## src/rtl/hex_emitter_pkg.sv

```systemverilog
// Shared types and constants for the hex character emitter.
// Covers the FSM state type, ASCII code points and the digit-count helper.
package hex_emitter_pkg;

    typedef enum logic [1:0] {
        IDLE = 2'd0,
        EMIT = 2'd1,
        NL   = 2'd2
    } state_t;

    localparam logic [7:0] ZERO = 8'h30;
    localparam logic [7:0] UA   = 8'h41;
    localparam logic [7:0] LA   = 8'h61;
    localparam logic [7:0] LF   = 8'h0A;

    function automatic int ndig(input int w);
        return (w + 3) / 4;
    endfunction

endpackage

```

## src/rtl/hex_nibble_to_ascii.sv

```systemverilog
// Combinational map from one hex nibble to its ASCII digit.
// The UPPERCASE parameter selects 'A'-'F' or 'a'-'f'.
module hex_nibble_to_ascii
    import hex_emitter_pkg::*;
#(
    parameter bit UPPERCASE = 1'b1
) (
    input  logic [3:0] nibble_i,
    output logic [7:0] char_o
);

    always_comb begin
        char_o = ZERO + {4'b0000, nibble_i};
        if (nibble_i > 4'd9) begin
            char_o = (UPPERCASE ? UA : LA) + {4'b0000, nibble_i} - 8'd10;
        end
    end

endmodule

```

## src/rtl/hex_char_emitter.sv

```systemverilog
// Streams each accepted word as ASCII hex digits, most significant digit first.
// Define HEX_EMITTER_NEWLINE_EN to append a 0x0A character after every word.
module hex_char_emitter
    import hex_emitter_pkg::*;
#(
    parameter int DATA_W    = 9,
    parameter bit UPPERCASE = 1'b1
) (
    input  logic              clk,
    input  logic              rst_n,
    input  logic              in_valid,
    output logic              in_ready,
    input  logic [DATA_W-1:0] in_data,
    output logic              out_valid,
    input  logic              out_ready,
    output logic [7:0]        out_char,
    output logic              busy,
    output logic [15:0]       words_done
);

    localparam int NDIG   = ndig(DATA_W);
    localparam int WORD_W = 4 * NDIG;
    localparam int IDX_W  = (NDIG > 1) ? $clog2(NDIG) : 1;

    state_t            state_q;
    logic [WORD_W-1:0] word_q;
    logic [IDX_W-1:0]  idx_q;
    logic              in_ready_q;
    logic              out_valid_q;
    logic [7:0]        out_char_q;
    logic [15:0]       words_done_q;

    logic [WORD_W-1:0] in_word;
    logic [IDX_W-1:0]  idx_m1;
    logic [WORD_W-1:0] word_shifted;
    logic [3:0]        nib_d;
    logic [7:0]        char_d;

    // The converter is fed the nibble that will be shown after the next
    // handshake, so out_char can be loaded as a registered value.
    always_comb begin
        in_word      = WORD_W'(in_data);
        idx_m1       = idx_q - 1'b1;
        word_shifted = word_q >> {idx_m1, 2'b00};
        nib_d        = in_word[WORD_W-1 -: 4];
        if (state_q == EMIT) begin
            nib_d = word_shifted[3:0];
        end
    end

    hex_nibble_to_ascii #(
        .UPPERCASE (UPPERCASE)
    ) u_nib2ascii (
        .nibble_i (nib_d),
        .char_o   (char_d)
    );

    always_ff @(posedge clk or negedge rst_n) begin
        if (!rst_n) begin
            state_q      <= IDLE;
            word_q       <= '0;
            idx_q        <= '0;
            in_ready_q   <= 1'b0;
            out_valid_q  <= 1'b0;
            out_char_q   <= '0;
            words_done_q <= '0;
        end else begin
            case (state_q)
                IDLE: begin
                    if (in_valid && in_ready_q) begin
                        word_q      <= in_word;
                        idx_q       <= IDX_W'(NDIG - 1);
                        out_valid_q <= 1'b1;
                        out_char_q  <= char_d;
                        in_ready_q  <= 1'b0;
                        state_q     <= EMIT;
                    end else begin
                        in_ready_q  <= 1'b1;
                    end
                end
                EMIT: begin
                    if (out_ready) begin
                        if (idx_q != '0) begin
                            idx_q      <= idx_m1;
                            out_char_q <= char_d;
                        end else begin
`ifdef HEX_EMITTER_NEWLINE_EN
                            out_char_q   <= LF;
                            state_q      <= NL;
`else
                            words_done_q <= words_done_q + 16'd1;
                            out_valid_q  <= 1'b0;
                            in_ready_q   <= 1'b1;
                            state_q      <= IDLE;
`endif
                        end
                    end
                end
`ifdef HEX_EMITTER_NEWLINE_EN
                NL: begin
                    if (out_ready) begin
                        words_done_q <= words_done_q + 16'd1;
                        out_valid_q  <= 1'b0;
                        in_ready_q   <= 1'b1;
                        state_q      <= IDLE;
                    end
                end
`endif
                default: begin
                    out_valid_q <= 1'b0;
                    in_ready_q  <= 1'b0;
                    state_q     <= IDLE;
                end
            endcase
        end
    end

    assign in_ready   = in_ready_q;
    assign out_valid  = out_valid_q;
    assign out_char   = out_char_q;
    assign busy       = (state_q != IDLE);
    assign words_done = words_done_q;

endmodule
```

## config.mk

```make
export PLATFORM = asap7
export DESIGN_NAME = hex_char_emitter
export DESIGN_NICKNAME = d
export VERILOG_FILES = /design/src/rtl/hex_emitter_pkg.sv /design/src/rtl/hex_nibble_to_ascii.sv /design/src/rtl/hex_char_emitter.sv
export SDC_FILE = /design/constraint.sdc
export NUM_CORES = 1
export LEC_CHECK = 0
export BUFFER_PORTS_ARGS = -buffer_cell BUFx2_ASAP7_75t_R
export CORE_MARGIN = 0.5
export CORE_UTILIZATION = 53
export CORNER = TC
export CTS_BUF_LIST = BUFx8_ASAP7_75t_R BUFx16f_ASAP7_75t_R
export DETAILED_ROUTE_END_ITERATION = 10
export GPL_TIMING_DRIVEN = 0
export PLACE_DENSITY = 0.78
export REMOVE_ABC_BUFFERS = 1
export SYNTH_ARGS = -nofsm -noshare
export SYNTH_HDL_FRONTEND = slang
export SYNTH_SLANG_ARGS = --single-unit
```

## constraint.sdc

```tcl
# times in ps, capacitances in fF
create_clock -name clk -period 550 [get_ports clk]
set_input_delay 55 -clock clk [delete_from_list [all_inputs] [get_ports clk]]
set_output_delay 55 -clock clk [all_outputs]
set_load 10 [all_outputs]
```

==> flow_results.org <==
** Setup path
- STA classifies the critical path startpoint as a flip-flop.
- Data required time at the worst endpoint :: 579 ps
- Most Frequent Cell on Critical Path :: OR5x1_ASAP7_75t_R
- The worst setup path is captured at a flip-flop.
- WS Path Type :: reg2reg
- Along the worst path, the maximum fanout reaches 11.
- Delay of the slowest critical-path stage :: 96 ps
- Slowest CP cell :: DFFASRHQNx1_ASAP7_75t_R
- STA puts the critical path data arrival time at 409 ps.
- Worst path bufs/invs :: 0
- The critical path goes through NAND2x2, OR4x1, OR3x1, OR5x1, OR5x1, XNOR2x1.
- Cell family contributing the most delay on the critical path :: simple AND/OR/NAND/NOR gates

** Clock network
- The H-tree was split into 2 levels.
- After clock tree synthesis, the setup repair step added 0 buffers.
- After clock tree synthesis, the repair step resized 0 gates.
- Cts-stage hold buffer count :: 0
- The clock net in this run drives a total of 35 sinks.
- Clk root buf :: BUFx8_ASAP7_75t_R
- At the later pin of the worst-skew pair, clock insertion delay measures 47 ps.
- Maximum clock path buffer count :: 2
- Clock tree from TritonCTS :: built
- TritonCTS created 5 clock buffers.
- After clock tree synthesis, the clock-pin slew on the worst setup and hold paths is 15 ps.

** Synth
- For this run, the number of Yosys warnings is 1.
- Number of distinct standard cells referenced by the synthesized netlist :: 23
- Post-synthesis sequential element count :: 35
- Area leader, netlist :: DFFASRHQNx1_ASAP7_75t_R
- Summing every instance area after synthesis gives 26.2 um2.
- Fraction of registers with async set or reset after synthesis :: 1.00
- Sorting the synthesized cells by area gives the leading types as DFFASRHQNx1_ASAP7_75t_R (51%), XNOR2x2_ASAP7_75t_R (7.3%), OR3x1_ASAP7_75t_R (6.3%), AO21x1_ASAP7_75t_R (5.7%), NOR2x1_ASAP7_75t_R (5.3%).
- Sequential fraction of the synthesis area :: 0.506
- Top FF cell, synth :: DFFASRHQNx1_ASAP7_75t_R
- Gate count after technology mapping :: 182
- Share of the synthesized area in the top cell type :: 0.506
- A synthesized cell averages 0.144 um2.

** Final layout
- Highest-count cells in the layout ignoring fill and taps :: BUFx2_ASAP7_75t_R (38), DFFASRHQNx1_ASAP7_75t_R (35), TIEHIx1_ASAP7_75t_R (35)
- Most common cell after layout, fill and taps aside :: BUFx2_ASAP7_75t_R
- 0 antenna diodes ended up in the layout.
- Combined flip-flop and latch cell area :: 13.3 um2
- Multi-input logic area :: 10.7 um2
- Of the cells placed in the final design, the portion with a size suffix greater than 1 is 0.290.
- FILL cells :: 258
- Excluding fillers, the count of instances in the completed layout stands at 302.
- Final Net Count :: 264
- Area Growth Syn to Fin :: 22.5%

** Timing
- Number of endpoints failing setup at the final stage :: 0
- Tightest slew margin relative to the limit :: 0.524
- Fmax achieved :: 2.63 GHz
- Tcrit/Tclk final :: 0.691
- Final Hold Violating Endpoints :: 0
- At the pin with the least slew margin, the transition time is 152 ps.
- Counting I/O delays and the setup requirement, the final critical path takes 380 ps.
- Final Skew :: 2.23 ps
- Setup repair after global routing left no endpoint under its margin.
- Accumulated negative setup slack :: 0 ps
- The number of pins with negative max-slew slack in the final report is 0.

** Global routing
- The number of global-route vias before repair is 1653.
- In the global route stage, overall resource usage came out at 0.0827.
- Overflow after GRT :: 0
- Entering global routing, the biggest net connects 36 pins.
- The first global-routing pass estimated 689 um of wire.

** Die
- For this design the top-level I/O count stands at 40.
- Die Span Y :: 8.04 um
- In this run the standard cell core region covers 47.0 um2.
- Die outline area :: 64.6 um2
- For this configuration, the core starts out at a cell density of 0.558.
- The floorplan has 25 rows.
- From left edge to right edge, the die measures 8.04 um.

** Routing
- Via count :: 1726
- The detailed router finished its first iteration with 51 violations.
- Routed length per instance :: 1.30 um
- The first detailed-routing pass ran for 3 iterations.
- Routed Wire Length :: 392 um
- Antenna-violating nets left :: 0
- Avg Vias per Cell :: 5.72
- Post-route DRC :: 0

** Placed design
- At the end of routability-driven placement, the weighted congestion stood at 0.501.
- Summed over all nets, the half-perimeter wirelength after detailed placement is 294 um.
- Quantity of I/O buffers inserted on ports :: 38
- Number of cells after detailed placement :: 294

** Pwr
- Proportion of power drawn by the clock network :: 0.141
- The completed layout was analyzed and its total power is 0.000421 W.
- Worst vdd rail ir drop :: 2.70 mV
- In this run the static leakage power is 19.6 nW.
- In this run the power spent charging and discharging nets is 0.000195 W.
- Of the total power, the share spent switching nets is 0.463.
- Internal Pwr Total :: 0.000226 W
- Gate power share :: 0.515
- Power density cells :: 13100 mW/mm2
- The share of total power dissipated in sequential elements is 0.344.

** Worst hold path
- The tightest min-delay check is of the in2reg type.

** Flow run
- Max-cap violations in this run came to 0.

** Run status
- Outcome :: complete, no violations
[sequential cells by signal, indices dropped and copies added, names as in the netlist]
register    flops
out_char        6
in_ready        1
idx_q           2
words_done     16
out_valid       1
word_q          9
[per-stage QoR]
| step | area (um2) | setup WS [ps] | util | hold slack [ps] |
|---|---|---|---|---|
| floorplan | 26.9 | 165 | - | 33.8 |
| global placement | 31.1 | 171 | 0.661 | 56.6 |
| detailed placement | 31.1 | 169 | 0.661 | 57.1 |
| CTS | 32.1 | 171 | 0.684 | 28.1 |
| global route | 32.1 | 158 | 0.684 | 27.3 |
| finish | 32.1 | 170 | 0.684 | 28.7 |
[cell usage after synthesis, drive strengths merged (2+ instances only)]
cell type,number
OR5,2
AO21,17
NOR2,16
OA21,6
BUF,10
OAI21,7
XNOR2,13
DFFASRHQN,35
OR3,19
NAND2,4
AND3,7
AND2,7
OR4,2
INV,31
[worst register-to-register path: cells and delay by family, from the launching register on]
family	cells	stage delay, ps
xor gates and xnor gates	1	16
and+or+nand+nor	5	250
DFF	1	96
[path summary, 6_finish.rpt]
kind                                   from             end  slack (ps)  cells past startpoint
worst max register to register     idx_q[0]  words_done[15]         170                      6
worst min-delay path             in_data[6]       word_q[6]          29                      2
max in group asynchronous             rst_n       word_q[1]         484                      1
min in group asynchronous             rst_n   words_done[3]          32                      1
worst min register to register  out_char[3]     out_char[3]          56                      1
worst max-delay path               idx_q[0]  words_done[15]         170                      6
[power groups by stage]
stage	Combinational, W	Sequential [W]	Clock [W]
5_1_grt	0.000225	0.000147	0.0000623
4_1_cts	0.000218	0.000145	0.0000599
2_1_floorplan	0.000185	0.000142	0
3_5_place_dp	0.000217	0.000146	0
6_report	0.000217	0.000145	0.0000594
3_3_place_gp	0.000216	0.000146	0
[layout make-up]
type / instances / area share
Timing Repair Buffer: 38 / 0.0862
Clock buffer: 5 / 0.0272
Sequential cell: 35 / 0.413
Multi-Input combinational cell: 104 / 0.332
Inverter: 31 / 0.0422
Tie cell: 36 / 0.0490
Clock inverter: 3 / 0.00590
Tap cell: 50 / 0.0454
[routing by layer]
metal,track usage,vias to the layer above,routed length [um]
M1,-,676,-
M2,0.189,937,152
M3,0.155,89,193
M4,0.0259,24,28
M5,0.0390,0,18
M6,0,0,0
M7,0,-,0
[cell families after synthesis]
family / count (synthesis) / share of synthesized area
AND/OR/NAND/NOR: 58 / 0.199
XOR/XNOR: 13 / 0.0800
buffers and inverters: 41 / 0.0850
AO/OA/AOI/OAI: 33 / 0.127
flip-flops: 35 / 0.506
other: 2 / 0.00333
Power figures use the tool's default switching activity.
